--- config.mk ---
export PLATFORM = ihp-sg13g2
export DESIGN_NAME = alu_seq_ctrl_flat
export DESIGN_NICKNAME = d
export VERILOG_FILES = /design/src/rtl/alu_seq_ctrl_if.sv /design/src/rtl/alu_seq_ctrl.sv /design/src/flat_wrapper.sv
export SDC_FILE = /design/constraint.sdc
export NUM_CORES = 1
export LEC_CHECK = 0
export BUFFER_PORTS_ARGS = -buffer_cell sg13g2_buf_4
export CAP_MARGIN = 30
export CORE_MARGIN = 30
export CORE_UTILIZATION = 51
export CTS_CLUSTER_SIZE = 7
export DETAILED_ROUTE_END_ITERATION = 10
export PLACE_DENSITY = 0.88
export SKIP_LAST_GASP = 1
export SLEW_MARGIN = 20
export SYNTH_ARGS = -nofsm -noshare
export SYNTH_HDL_FRONTEND = slang
export SYNTH_SLANG_ARGS = --single-unit
--- constraint.sdc ---
create_clock -name clk -period 2.95 [get_ports clk]
set_input_delay 0.885 -clock clk [delete_from_list [all_inputs] [get_ports clk]]
set_output_delay 0.885 -clock clk [all_outputs]
set_load 0.02 [all_outputs]
--- src/rtl/alu_seq_ctrl_if.sv ---
// Bundle of instruction, register-file, ALU and completion signals for alu_seq_ctrl.
// The retired_cnt signal exists only when ALU_SEQ_PERF_EN is defined.
interface alu_seq_ctrl_if #(
    parameter int DATA_W = 32,
    parameter int CNT_W  = 16
);
    logic              instr_valid;
    logic              instr_ready;
    logic [31:0]       instr;
    logic [4:0]        rf_rs_addr;
    logic [4:0]        rf_rt_addr;
    logic [5:0]        alu_funct;
    logic [4:0]        alu_shamt;
    logic [DATA_W-1:0] alu_result;
    logic              alu_zero;
    logic              alu_carry;
    logic              rf_we;
    logic [4:0]        rf_waddr;
    logic [DATA_W-1:0] rf_wdata;
    logic              res_valid;
    logic              res_ready;
    logic [DATA_W-1:0] res_data;
    logic              res_zero;
    logic              res_carry;
    logic              res_err;
    logic              busy;
`ifdef ALU_SEQ_PERF_EN
    logic [CNT_W-1:0]  retired_cnt;
`endif

    // Controller side
    modport slave (
        input  instr_valid, instr, alu_result, alu_zero, alu_carry, res_ready,
        output instr_ready, rf_rs_addr, rf_rt_addr, alu_funct, alu_shamt,
               rf_we, rf_waddr, rf_wdata, res_valid, res_data, res_zero,
               res_carry, res_err, busy
`ifdef ALU_SEQ_PERF_EN
        , output retired_cnt
`endif
    );

    // Instruction producer / ALU / consumer side
    modport master (
        output instr_valid, instr, alu_result, alu_zero, alu_carry, res_ready,
        input  instr_ready, rf_rs_addr, rf_rt_addr, alu_funct, alu_shamt,
               rf_we, rf_waddr, rf_wdata, res_valid, res_data, res_zero,
               res_carry, res_err, busy
`ifdef ALU_SEQ_PERF_EN
        , input retired_cnt
`endif
    );
endinterface

--- src/rtl/alu_seq_ctrl.sv ---
// Five-state sequencer for one R-type instruction at a time: read, execute, write back, respond.
// Optional retired-instruction counter enabled by defining ALU_SEQ_PERF_EN.
module alu_seq_ctrl #(
    parameter int DATA_W = 32,
    parameter int CNT_W  = 16
) (
    input  logic        clk,
    input  logic        rst_n,
    alu_seq_ctrl_if.slave bus
);
    typedef enum logic [2:0] {IDLE, READ, EXEC, WB, RESP} state_e;

    state_e            state_q, state_d;
    logic [31:0]       instr_q, instr_d;
    logic [DATA_W-1:0] res_data_q, res_data_d;
    logic              res_zero_q, res_zero_d;
    logic              res_carry_q, res_carry_d;
    logic              res_err_q, res_err_d;
    logic              op_ok;
    logic [4:0]        rd;

    if (DATA_W < 1 || CNT_W < 1) begin : g_bad_param
        $error("alu_seq_ctrl: DATA_W and CNT_W must be positive");
    end

    assign op_ok = (instr_q[31:26] == 6'd0);
    assign rd    = instr_q[15:11];

    always_ff @(posedge clk or negedge rst_n) begin
        if (!rst_n) begin
            state_q     <= IDLE;
            instr_q     <= '0;
            res_data_q  <= '0;
            res_zero_q  <= 1'b0;
            res_carry_q <= 1'b0;
            res_err_q   <= 1'b0;
        end else begin
            state_q     <= state_d;
            instr_q     <= instr_d;
            res_data_q  <= res_data_d;
            res_zero_q  <= res_zero_d;
            res_carry_q <= res_carry_d;
            res_err_q   <= res_err_d;
        end
    end

    always_comb begin
        state_d     = state_q;
        instr_d     = instr_q;
        res_data_d  = res_data_q;
        res_zero_d  = res_zero_q;
        res_carry_d = res_carry_q;
        res_err_d   = res_err_q;
        unique case (state_q)
            IDLE: begin
                if (bus.instr_valid) begin
                    instr_d = bus.instr;
                    state_d = READ;
                end
            end
            READ: state_d = EXEC;
            EXEC: begin
                // Rejected opcodes still walk the full sequence with a zeroed record
                if (op_ok) begin
                    res_data_d  = bus.alu_result;
                    res_zero_d  = bus.alu_zero;
                    res_carry_d = bus.alu_carry;
                    res_err_d   = 1'b0;
                end else begin
                    res_data_d  = '0;
                    res_zero_d  = 1'b0;
                    res_carry_d = 1'b0;
                    res_err_d   = 1'b1;
                end
                state_d = WB;
            end
            WB:   state_d = RESP;
            RESP: if (bus.res_ready) state_d = IDLE;
            default: state_d = IDLE;
        endcase
    end

    assign bus.instr_ready = (state_q == IDLE);
    assign bus.busy        = (state_q != IDLE);
    assign bus.rf_rs_addr  = instr_q[25:21];
    assign bus.rf_rt_addr  = instr_q[20:16];
    assign bus.alu_shamt   = instr_q[10:6];
    assign bus.alu_funct   = instr_q[5:0];
    // Decoded from state so an asynchronous reset drops the pulse immediately
    assign bus.rf_we       = (state_q == WB) && op_ok && (rd != 5'd0);
    assign bus.rf_waddr    = rd;
    assign bus.rf_wdata    = res_data_q;
    assign bus.res_valid   = (state_q == RESP);
    assign bus.res_data    = res_data_q;
    assign bus.res_zero    = res_zero_q;
    assign bus.res_carry   = res_carry_q;
    assign bus.res_err     = res_err_q;

`ifdef ALU_SEQ_PERF_EN
    logic [CNT_W-1:0] cnt_q, cnt_d;

    always_ff @(posedge clk or negedge rst_n) begin
        if (!rst_n) cnt_q <= '0;
        else        cnt_q <= cnt_d;
    end

    always_comb begin
        cnt_d = cnt_q;
        if (state_q == RESP && bus.res_ready && !res_err_q) cnt_d = cnt_q + CNT_W'(1);
    end

    assign bus.retired_cnt = cnt_q;
`endif
endmodule

--- src/flat_wrapper.sv ---
// flat-port wrapper written by rule: the top's interface ports become plain ports
module alu_seq_ctrl_flat 
#(
    parameter int DATA_W = 32,
    parameter int CNT_W  = 16
)
  (clk, rst_n, bus_instr_valid, bus_instr, bus_alu_result, bus_alu_zero, bus_alu_carry, bus_res_ready, bus_instr_ready, bus_rf_rs_addr, bus_rf_rt_addr, bus_alu_funct, bus_alu_shamt, bus_rf_we, bus_rf_waddr, bus_rf_wdata, bus_res_valid, bus_res_data, bus_res_zero, bus_res_carry, bus_res_err, bus_busy);
  alu_seq_ctrl_if #(.DATA_W(DATA_W), .CNT_W(CNT_W)) bus_i ();
  input  logic clk;
  input  logic rst_n;
  input wire logic [$bits(bus_i.instr_valid)-1:0] bus_instr_valid;
  input wire logic [$bits(bus_i.instr)-1:0] bus_instr;
  input wire logic [$bits(bus_i.alu_result)-1:0] bus_alu_result;
  input wire logic [$bits(bus_i.alu_zero)-1:0] bus_alu_zero;
  input wire logic [$bits(bus_i.alu_carry)-1:0] bus_alu_carry;
  input wire logic [$bits(bus_i.res_ready)-1:0] bus_res_ready;
  output wire logic [$bits(bus_i.instr_ready)-1:0] bus_instr_ready;
  output wire logic [$bits(bus_i.rf_rs_addr)-1:0] bus_rf_rs_addr;
  output wire logic [$bits(bus_i.rf_rt_addr)-1:0] bus_rf_rt_addr;
  output wire logic [$bits(bus_i.alu_funct)-1:0] bus_alu_funct;
  output wire logic [$bits(bus_i.alu_shamt)-1:0] bus_alu_shamt;
  output wire logic [$bits(bus_i.rf_we)-1:0] bus_rf_we;
  output wire logic [$bits(bus_i.rf_waddr)-1:0] bus_rf_waddr;
  output wire logic [$bits(bus_i.rf_wdata)-1:0] bus_rf_wdata;
  output wire logic [$bits(bus_i.res_valid)-1:0] bus_res_valid;
  output wire logic [$bits(bus_i.res_data)-1:0] bus_res_data;
  output wire logic [$bits(bus_i.res_zero)-1:0] bus_res_zero;
  output wire logic [$bits(bus_i.res_carry)-1:0] bus_res_carry;
  output wire logic [$bits(bus_i.res_err)-1:0] bus_res_err;
  output wire logic [$bits(bus_i.busy)-1:0] bus_busy;
  assign bus_i.instr_valid = bus_instr_valid;
  assign bus_i.instr = bus_instr;
  assign bus_i.alu_result = bus_alu_result;
  assign bus_i.alu_zero = bus_alu_zero;
  assign bus_i.alu_carry = bus_alu_carry;
  assign bus_i.res_ready = bus_res_ready;
  assign bus_instr_ready = bus_i.instr_ready;
  assign bus_rf_rs_addr = bus_i.rf_rs_addr;
  assign bus_rf_rt_addr = bus_i.rf_rt_addr;
  assign bus_alu_funct = bus_i.alu_funct;
  assign bus_alu_shamt = bus_i.alu_shamt;
  assign bus_rf_we = bus_i.rf_we;
  assign bus_rf_waddr = bus_i.rf_waddr;
  assign bus_rf_wdata = bus_i.rf_wdata;
  assign bus_res_valid = bus_i.res_valid;
  assign bus_res_data = bus_i.res_data;
  assign bus_res_zero = bus_i.res_zero;
  assign bus_res_carry = bus_i.res_carry;
  assign bus_res_err = bus_i.res_err;
  assign bus_busy = bus_i.busy;
  alu_seq_ctrl #(.DATA_W(DATA_W), .CNT_W(CNT_W)) u_core (.clk(clk), .rst_n(rst_n), .bus(bus_i));
endmodule
==> results of run 1 <==
==> cell usage after synthesis, drive strengths merged <==
cell and count:
buf 81, dfrbpq 70, o21ai 69, nand3 34, mux2 33, nor2 5, nand2 4, inv 3
nor3 3, nor2b 2, nor4 2, nand2b 1, xnor2 1
==> cell families after synthesis <==
group,count (synthesis)
XOR/XNOR,1
buffers and inverters,84
multiplexers,33
AO/OA/AOI/OAI,69
AND/OR/NAND/NOR,51
flip-flops,70
==> sequential cells by signal, summed over array words and instances, names as in the netlist <==
register and flops:
u_core.bus.res_carry 1, u_core.state_q 3, u_core.bus.res_err 1, u_core.bus.res_zero 1, u_core.instr_q 32, u_core.bus.res_data 32
==> power breakdown <==
part | internal, µW | total (µW) | switching [µW]
clock network | 418 | 673 | 255
logic | 602 | 1240 | 640
registers | 1700 | 1850 | 146
total | 2720 | 3760 | 1040
==> layout make-up <==
class,instances,area [µm²],area share
Multi-Input combinational cell,154,1700,0.206
Clock buffer,17,392,0.0474
Clock inverter,10,54.4,0.00658
Sequential cell,70,3430,0.415
Inverter,3,16.3,0.00197
Timing Repair Buffer,203,2680,0.324
==> routing by layer <==
layer / vias up / wire length [µm]
Metal3: 42 / 6940
Metal4: 2 / 285
Metal1: 1356 / -
Metal5: - / 1
Metal2: 1233 / 8570
==> metrics by stage <==
stage / utilization / worst slack (ns) / instance area (µm²) / instances / total power, µW
after detailed placement: 0.697 / 1.16 / 7820 / 430 / 3110
after global routing: 0.737 / 0.741 / 8270 / 457 / 3940
after floorplan: - / 1.18 / 5810 / 308 / 2610
final: 0.737 / 0.857 / 8270 / 457 / 3760
after CTS: 0.737 / 0.843 / 8270 / 457 / 3800
after global placement: 0.697 / 1.21 / 7820 / 430 / 3070
==> critical path: stages, from the launching register on <==
cell	delay (ns)
dfrbpq_1	0.25
nor2b_1	0.23
nand2_1	0.13
nor3_1	0.13
buf_4	0.14
==> final timing paths <==
| check | cells past startpoint | from | end | slack, ns |
|---|---|---|---|---|
| max | 4 | u_core.state_q[1]$_DFFE_PN0P_ | bus_rf_we | 0.86 |
| min | 2 | u_core.bus.res_carry$_DFFE_PN0P_ | u_core.bus.res_carry$_DFFE_PN0P_ | 0.30 |
| max reg2reg | 7 | u_core.state_q[0]$_DFFE_PN0P_ | u_core.bus.res_data[16]$_DFFE_PN0P_ | 1.43 |
| min reg2reg | 2 | u_core.bus.res_carry$_DFFE_PN0P_ | u_core.bus.res_carry$_DFFE_PN0P_ | 0.30 |
| max in group asynchronous | 4 | rst_n | u_core.instr_q[30]$_DFFE_PN0P_ | 1.56 |
| min in group asynchronous | 1 | rst_n | u_core.bus.res_data[27]$_DFFE_PN0P_ | 0.78 |
==> reports/qor.yml, run 1 <==
finalWorstPathRequiredPeriod_ns: 2.09
grt_max_degree: 17
finalCritPeriodShare: 0.709
top_usage_layer: "Metal2"
globalplace.congestion: 0.599
p_leak_uw: 0.271
worstSetupPathType: "reg -> out"
slew_viol_final: 0
fanout_violations: 1
netlist_area_um2: 5810
clock_path_buffers: 2
slew_headroom: 0.902
cts_made_buffers: 17
drv_cap: 0
cp-end-kind: "primary output"
final_common_cell: "buf_4"
cts_hold_buf: 0
diodes: 0
critPathMaxFanout: 6
grt_setup_unrepaired: "no"
whs_ns: 0.302
place_hpwl_mm: 13.3
clock_skew_ns: 0.00344
synth-seq-area-share: 0.591
grt_util_metal4: 0
first_iter_violations: 149
vdd_drop_max_v: 0.00419
numClockSinks: 70
synthMuxAreaShare: 0.103
synth-seq-cells: 70
synth_cell_types: 18
core_um2: 11200
remaining_drc_errors: 0
synth_comb_area_leader: "buffers and inverters"
post_cts_resized: 0
start_kind: "flop"
grt_antenna_before_repair: 0
postCtsSetupBuffers: 0
nets: 519
yosysTopAreaCell: "dfrbpq_1"
syn_inst: 308
synth_xor_xnor_area_share: 0.00250
yosys.area_share.simple: 0.0794
mostFrequentLayoutCells: "167 x buf_4, 70 x dfrbpq_1, 69 x o21ai_1, 37 x buf_1, 34 x nand3_1"
areaGrowthSynthToFinish_pct: 42.4
clkLatencyLatePin_ns: 0.33
die_height_um: 167
hp-class: "reg -> reg"
num_io_pins: 167
die_x_um: 167
fillers: 467
yosys_warnings: 1
grt_pass1_vias: 2819
fmax_ghz: 0.478
die-area_um2: 27800
tightest_slew_ns: 0.246
cts_tree: "built"
synth.top_cell.area_share: 0.591
grtUsagemetal3: 0.117
gr-usage-metal2: 0.195
dr.pass1.iters: 4
synth_nets: 378
grt-ovfl-total: 0
num_vias: 2633
grt_usage: 0.0758
power_density_nw_per_um2: 455
wl_per_cell_um: 34.6
status: "complete, but fails checks"
clk_pin_slew_ns: 0.03
grt_pass1_wl_mm: 22.8
viasPerCell: 5.76
drive_above_1_share: 0.405
final_antenna_net_count: 0
routed_wirelength_mm: 15.8
cp_data_arrival_time_ns: 1.21
place.port_buffers: 166
taps: 0
critPathRequiredTime_ns: 2.07
synthTopCellsByArea: "dfrbpq_1 59%, o21ai_1 11%, mux2_1 10%, buf_1 8.5%, nand3_1 5.3%"
start_util: 0.517
htree_levels: 4
placementRows: 28
final-hold-violation-count: 0
setup_tns_ns: 0
synth_compound_area_frac: 0.108
cts_root_buf: "buf_4"
finalSetupViolCount: 0
violations: "max-fanout violations"
syn_area_per_cell_um2: 18.9
Note: power is estimated with default switching activity, not from simulation.
==> run 2, diff against run 1 <==
--- a/config.mk
+++ b/config.mk
@@ -8,10 +8,10 @@
 export BUFFER_PORTS_ARGS = -buffer_cell sg13g2_buf_4
 export CAP_MARGIN = 30
 export CORE_MARGIN = 30
-export CORE_UTILIZATION = 51
+export CORE_UTILIZATION = 48
 export CTS_CLUSTER_SIZE = 7
 export DETAILED_ROUTE_END_ITERATION = 10
-export PLACE_DENSITY = 0.88
+export PLACE_DENSITY = 0.83
 export SKIP_LAST_GASP = 1
 export SLEW_MARGIN = 20
 export SYNTH_ARGS = -nofsm -noshare
==> constraint.sdc (replaced) <==
create_clock -name clk -period 2.1 [get_ports clk]
set_input_delay 0.63 -clock clk [delete_from_list [all_inputs] [get_ports clk]]
set_output_delay 0.63 -clock clk [all_outputs]
set_load 0.02 [all_outputs]
==> run 2 against run 1 <==
- the run still ends with max-fanout violations unresolved
- cell area up 0.72%
- total power up 41%
- sequential cell count unchanged
- global-route usage down 0.22 points
- clock power up 41%
- worst setup slack worse by 0.67 ns
- clock-buffer cell count unchanged
- combinational power up 42%
- critical path type unchanged
- largest cell class unchanged
==> reports/qor.yml, run 2 (synthesis gave the netlist of run 1 again) <==
status: "complete, but fails checks"
violations: "max-fanout violations"
clock_skew_ns: 0.00648  # +0.00304 ns
grt_pass1_vias: 2789  # -1.1%
crit_chain: "nor2b_1 > nand2_1 > nor3_1 > buf_4"
num_vias: 2605  # -1.1%
slew_viol_final: 0  # unchanged
cp_data_arrival_time_ns: 1.28  # +0.07 ns
die_x_um: 170  # +2.0%
slew_headroom: 0.902  # about the same
die_height_um: 170  # +2.0%
placed_cell_area_um2: 7880  # +0.77%
diodes: 0  # unchanged
num_io_pins: 167  # unchanged
start_kind: "flop"
areaGrowthSynthToFinish_pct: 43.5
clkLatencyLatePin_ns: 0.32  # about the same
placementRows: 29  # +3.6%
reg2reg_to: "u_core.bus.res_data[29]$_DFFE_PN0P_"
r2r.worst_path.cells: 6  # -1
grt_setup_unrepaired: "no"
mostFrequentLayoutCells: "167 x buf_4, 70 x dfrbpq_1, 69 x o21ai_1, 44 x buf_1, 34 x nand3_1"
worstSetupPathType: "reg -> out"
drive_above_1_share: 0.400  # -0.00481
setup_tns_ns: 0  # unchanged
tightest_slew_ns: 0.247  # +0.000693 ns
setup_ws_ns: 0.192  # -0.666 ns
cts_hold_buf: 0  # unchanged
core_um2: 12000  # +6.9%
grt_pass1_wl_mm: 22.7  # about the same
die-area_um2: 28900  # +4.0%
critPathRequiredTime_ns: 1.47  # -0.60 ns
place_hpwl_mm: 13.5  # +1.7%
grt-ovfl-total: 0  # unchanged
holdPathStages: 2  # unchanged
clk_pin_slew_ns: 0.03  # about the same
remaining_drc_errors: 0  # unchanged
vdd_drop_max_v: 0.00631  # +51%
cts_root_buf: "buf_4"
postCtsSetupBuffers: 0  # unchanged
grt_antenna_before_repair: 0  # unchanged
multi_input_area_um2: 1700  # unchanged
htree_levels: 4  # unchanged
fmax_ghz: 0.524
hold_end: "u_core.bus.res_zero$_DFFE_PN0P_"
clock_path_buffers: 2  # unchanged
critPathMaxFanout: 7  # +1
fanout_violations: 1  # unchanged
finalSetupViolCount: 0  # unchanged
routed_wirelength_mm: 15.8  # +0.10%
critPathMaxStageDelay_ns: 0.27  # +0.02 ns
min_from: "u_core.bus.res_zero$_DFFE_PN0P_"
hp-class: "reg -> reg"
start_util: 0.484  # -0.0332
timing.rr.start: "u_core.state_q[1]$_DFFE_PN0P_"
post_cts_resized: 0  # unchanged
grt_max_degree: 17  # unchanged
first_iter_violations: 147  # -1.3%
fillers: 516  # +10%
crit_buf_inv: 1  # unchanged
taps: 0  # unchanged
r2r_setup_slack_ns: 0.67  # -0.76 ns
cts_made_buffers: 17  # unchanged
cts_tree: "built"
finalCritPeriodShare: 0.909
final_antenna_net_count: 0  # unchanged
place.port_buffers: 166  # unchanged
grt_usage: 0.0736  # -0.00219
final_common_cell: "buf_4"
cp-end-kind: "primary output"
finalInstanceArea_um2: 8330  # +0.72%
regArea_um2: 3430  # unchanged
viasPerCell: 5.60  # -2.8%
post-place-ws_ns: 0.563  # -0.592 ns
p_leak_uw: 0.315  # +16%
power_density_nw_per_um2: 635  # +40%
finalWorstPathRequiredPeriod_ns: 1.91
whs_ns: 0.295  # -0.00660 ns
wl_per_cell_um: 34.0  # -1.6%
numClockSinks: 70  # unchanged
crit_family: "simple AND/OR/NAND/NOR gates"
nets: 527  # +1.5%
cp_slowest_cell: "nor2b_1"
drv_cap: 0  # unchanged
globalplace.congestion: 0.575  # -4.0%
dr.pass1.iters: 5  # +1
final-hold-violation-count: 0  # unchanged
-- run 2: changes by cell type in the layout (fill, tap and decap cells not counted) --
| cell | delta |
|---|---|
| buf_1 | +7 |
| buf_2 | +1 |
-- run 2: worst register-to-register path, stage delays in order (launching register included) --
cell	delay, ns
dfrbpq_1	0.24
nor2b_1	0.27
buf_1	0.19
buf_1	0.18
buf_1	0.19
nand3_1	0.13
o21ai_1	0.10
-- run 2: cell type report --
class | count | share of cell area
Sequential cell | 70 | 0.412
Clock inverter | 10 | 0.00653
Timing Repair Buffer | 211 | 0.329
Clock buffer | 17 | 0.0470
Inverter | 3 | 0.00196
Multi-Input combinational cell | 154 | 0.204
-- run 2: metal layers --
layer	GRT usage	routed length, µm
Metal2	0.186	8560
Metal3	0.116	7040
Metal4	0	207
Metal5	0	0
-- run 2: worst max-delay path by stage --
stage | to | startpoint | slack [ns] | depth (start not counted)
2_1_floorplan | bus_rf_we | u_core.state_q[1]$_DFFE_PN0P_ | 0.58 | 5
3_3_place_gp | bus_rf_we | u_core.state_q[1]$_DFFE_PN0P_ | 0.61 | 4
3_5_place_dp | bus_rf_we | u_core.state_q[1]$_DFFE_PN0P_ | 0.56 | 4
4_1_cts | bus_rf_we | u_core.state_q[1]$_DFFE_PN0P_ | 0.18 | 4
5_1_grt | bus_rf_we | u_core.state_q[1]$_DFFE_PN0P_ | 0.07 | 4
6_report | bus_rf_we | u_core.state_q[1]$_DFFE_PN0P_ | 0.19 | 4
-- run 2: metrics by stage --
step / instances / utilization / power, µW
CTS: 465 / 0.694 / 5340
global placement: 438 / 0.657 / 4330
global route: 465 / 0.694 / 5530
floorplan: 308 / - / 3660
detailed placement: 438 / 0.657 / 4390
finish: 465 / 0.694 / 5290
-- run 2: power by group --
part | internal [µW] | switching [µW]
registers | 2390 | 193
clock network | 586 | 363
logic | 854 | 905
==> run 3, diff against run 2 <==
--- a/config.mk
+++ b/config.mk
@@ -8,10 +8,11 @@
 export BUFFER_PORTS_ARGS = -buffer_cell sg13g2_buf_4
 export CAP_MARGIN = 30
 export CORE_MARGIN = 30
-export CORE_UTILIZATION = 48
+export CORE_UTILIZATION = 49
+export CTS_BUF_LIST = sg13g2_buf_4 sg13g2_buf_8
 export CTS_CLUSTER_SIZE = 7
 export DETAILED_ROUTE_END_ITERATION = 10
-export PLACE_DENSITY = 0.83
+export PLACE_DENSITY = 0.85
 export SKIP_LAST_GASP = 1
 export SLEW_MARGIN = 20
 export SYNTH_ARGS = -nofsm -noshare
==> constraint.sdc (replaced) <==
create_clock -name clk -period 2.05 [get_ports clk]
set_input_delay 0.615 -clock clk [delete_from_list [all_inputs] [get_ports clk]]
set_output_delay 0.615 -clock clk [all_outputs]
set_load 0.02 [all_outputs]
==> run 3 against run 2 <==
- the flow still finishes with violations (max-fanout violations)
- first-iteration DRC count is 35% lower
- critical endpoint unchanged
- die area is 1.3% lower
- sequential cell count unchanged
- final cell count fell by 0.65%
- routed wire length decreased by 1.8%
- largest power group unchanged
- largest cell class unchanged
- sequential power is 3% higher
- worst setup slack improved by 0.10 ns
==> reports/qor.yml, run 3 (synthesis gave the netlist of run 1 again) <==
status: "complete, but fails checks"
violations: "max-fanout violations"
slew_viol_final: 0  # unchanged
grt_pass1_vias: 2787  # -0.072%
die_x_um: 169  # -0.66%
final_common_cell: "buf_4"
p_int_uw: 3930  # +2.5%
clock_skew_ns: 0.00359  # -0.00288 ns
gr-usage-metal2: 0.178  # -0.00786
final-hold-violation-count: 0  # unchanged
finalWorstPathRequiredPeriod_ns: 1.76
startpoint: "u_core.instr_q[30]$_DFFE_PN0P_"
cp-end-kind: "primary output"
p_total_uw: 5420  # +2.5%
cp_data_arrival_time_ns: 1.14  # -0.14 ns
grt-ovfl-total: 0  # unchanged
grt_setup_unrepaired: "no"
start_util: 0.506  # +0.0217
comb_power_share: 0.331  # about the same
clockPowerShare: 0.180  # about the same
numClockSinks: 70  # unchanged
grt_pass1_wl_mm: 22.4  # -1.5%
num_vias: 2536  # -2.6%
start_kind: "flop"
pwr-share-seq: 0.489  # about the same
slew_headroom: 0.905  # +0.00322
final_antenna_net_count: 0  # unchanged
grtUsagemetal3: 0.123  # +0.00687
die_height_um: 169  # -0.66%
grt_max_degree: 17  # unchanged
min_from: "u_core.bus.res_carry$_DFFE_PN0P_"
dr.pass1.iters: 4  # -1
hp-class: "reg -> reg"
critPathMaxFanout: 5  # -2
clk_pin_slew_ns: 0.03  # about the same
cts_made_buffers: 17  # unchanged
fanout_violations: 1  # unchanged
post_cts_resized: 0  # unchanged
clkLatencyLatePin_ns: 0.33  # about the same
cts_hold_buf: 0  # unchanged
drive_above_1_share: 0.400  # +0.000433
crit_chain: "nor4_1 > nand2_1 > nor3_1 > buf_4"
fmax_ghz: 0.569
cp_slowest_cell: "dfrbpq_1"
power_density_nw_per_um2: 653  # +2.8%
taps: 0  # unchanged
viasPerCell: 5.49  # -2.0%
p_leak_uw: 0.277  # -12%
setup_tns_ns: 0  # unchanged
fillers: 520  # +0.78%
mostFrequentLayoutCells: "167 x buf_4, 70 x dfrbpq_1, 69 x o21ai_1, 42 x buf_1, 34 x nand3_1"
place_hpwl_mm: 13.3  # -1.8%
vdd_drop_max_v: 0.00544  # -14%
grt_util_metal4: 0.000471  # +0.000471
placementRows: 28  # -3.4%
p_sw_frac: 0.276  # -0.000499
grt_usage: 0.0739  # +0.000315
diodes: 0  # unchanged
timing.rr.start: "u_core.state_q[1]$_DFFE_PN0P_"
finalSetupViolCount: 0  # unchanged
routed_wirelength_mm: 15.5  # -1.8%
die-area_um2: 28500  # -1.3%
num_io_pins: 167  # unchanged
postCtsSetupBuffers: 0  # unchanged
core_um2: 11500  # -4.3%
clock_path_buffers: 2  # unchanged
htree_levels: 4  # unchanged
first_iter_violations: 95  # -35%
cts_tree: "built"
areaGrowthSynthToFinish_pct: 43.1
critPathMaxStageDelay_ns: 0.19  # -0.08 ns
place.port_buffers: 166  # unchanged
globalplace.congestion: 0.611  # +6.3%
critPathRequiredTime_ns: 1.43  # -0.04 ns
finalCritPeriodShare: 0.857
p_sw_uw: 1490  # +2.3%
wl_per_cell_um: 33.6  # -1.1%
grt_antenna_before_repair: 0  # unchanged
tightest_slew_ns: 0.239  # -0.00808 ns
cts_root_buf: "buf_4"
nets: 524  # -0.57%
remaining_drc_errors: 0  # unchanged
drv_cap: 0  # unchanged
worstSetupPathType: "reg -> out"
top_usage_layer: "Metal2"
[run 3: through the flow]
step / setup slack, ns / cell area (µm²) / hold WS (ns) / cells / utilization
floorplan: 0.550 / 5810 / 0.290 / 308 / -
global placement: 0.655 / 7860 / 0.287 / 435 / 0.685
detailed placement: 0.639 / 7860 / 0.295 / 435 / 0.685
CTS: 0.254 / 8310 / 0.300 / 462 / 0.723
global route: 0.166 / 8310 / 0.313 / 462 / 0.723
finish: 0.294 / 8310 / 0.300 / 462 / 0.723
[run 3: metal layers]
layer | share of wire | wire, µm
Metal5 | 0 | 0
Metal4 | 0.0059 | 92
Metal2 | 0.53 | 8220
Metal3 | 0.46 | 7210
[run 3: final cells by class]
type | instances | area (µm²) | area share
timing repair buffer | 208 | 2710 | 0.327
inverter | 3 | 16.3 | 0.00197
multi-input combinational | 154 | 1700 | 0.205
clock inverter | 10 | 54.4 | 0.00655
clock buffer | 17 | 392 | 0.0472
sequential | 70 | 3430 | 0.413
[run 3: power groups by stage]
stage / clock (µW) / combinational [µW] / sequential, µW
2_1_floorplan: 0 / 1120 / 2630
3_3_place_gp: 0 / 1780 / 2650
3_5_place_dp: 0 / 1820 / 2670
4_1_cts: 989 / 1820 / 2660
5_1_grt: 1040 / 1930 / 2690
6_report: 976 / 1800 / 2650
[run 3: worst paths after layout]
path	to	depth (start not counted)	slack, ns
worst max-delay path	bus_rf_we	4	0.29
worst min-delay path	u_core.bus.res_carry$_DFFE_PN0P_	2	0.30
worst max register to register	u_core.bus.res_data[12]$_DFFE_PN0P_	6	0.70
worst min register to register	u_core.bus.res_carry$_DFFE_PN0P_	2	0.30
max in group asynchronous	u_core.instr_q[9]$_DFFE_PN0P_	3	1.05
min in group asynchronous	u_core.bus.res_data[16]$_DFFE_PN0P_	1	0.48
[run 3: worst max-delay path: cells and delay by family, from the launching register on]
family,cells,cell delay [ns]
buffers and inverters,1,0.14
DFF,1,0.19
and+or+nand+nor,3,0.48
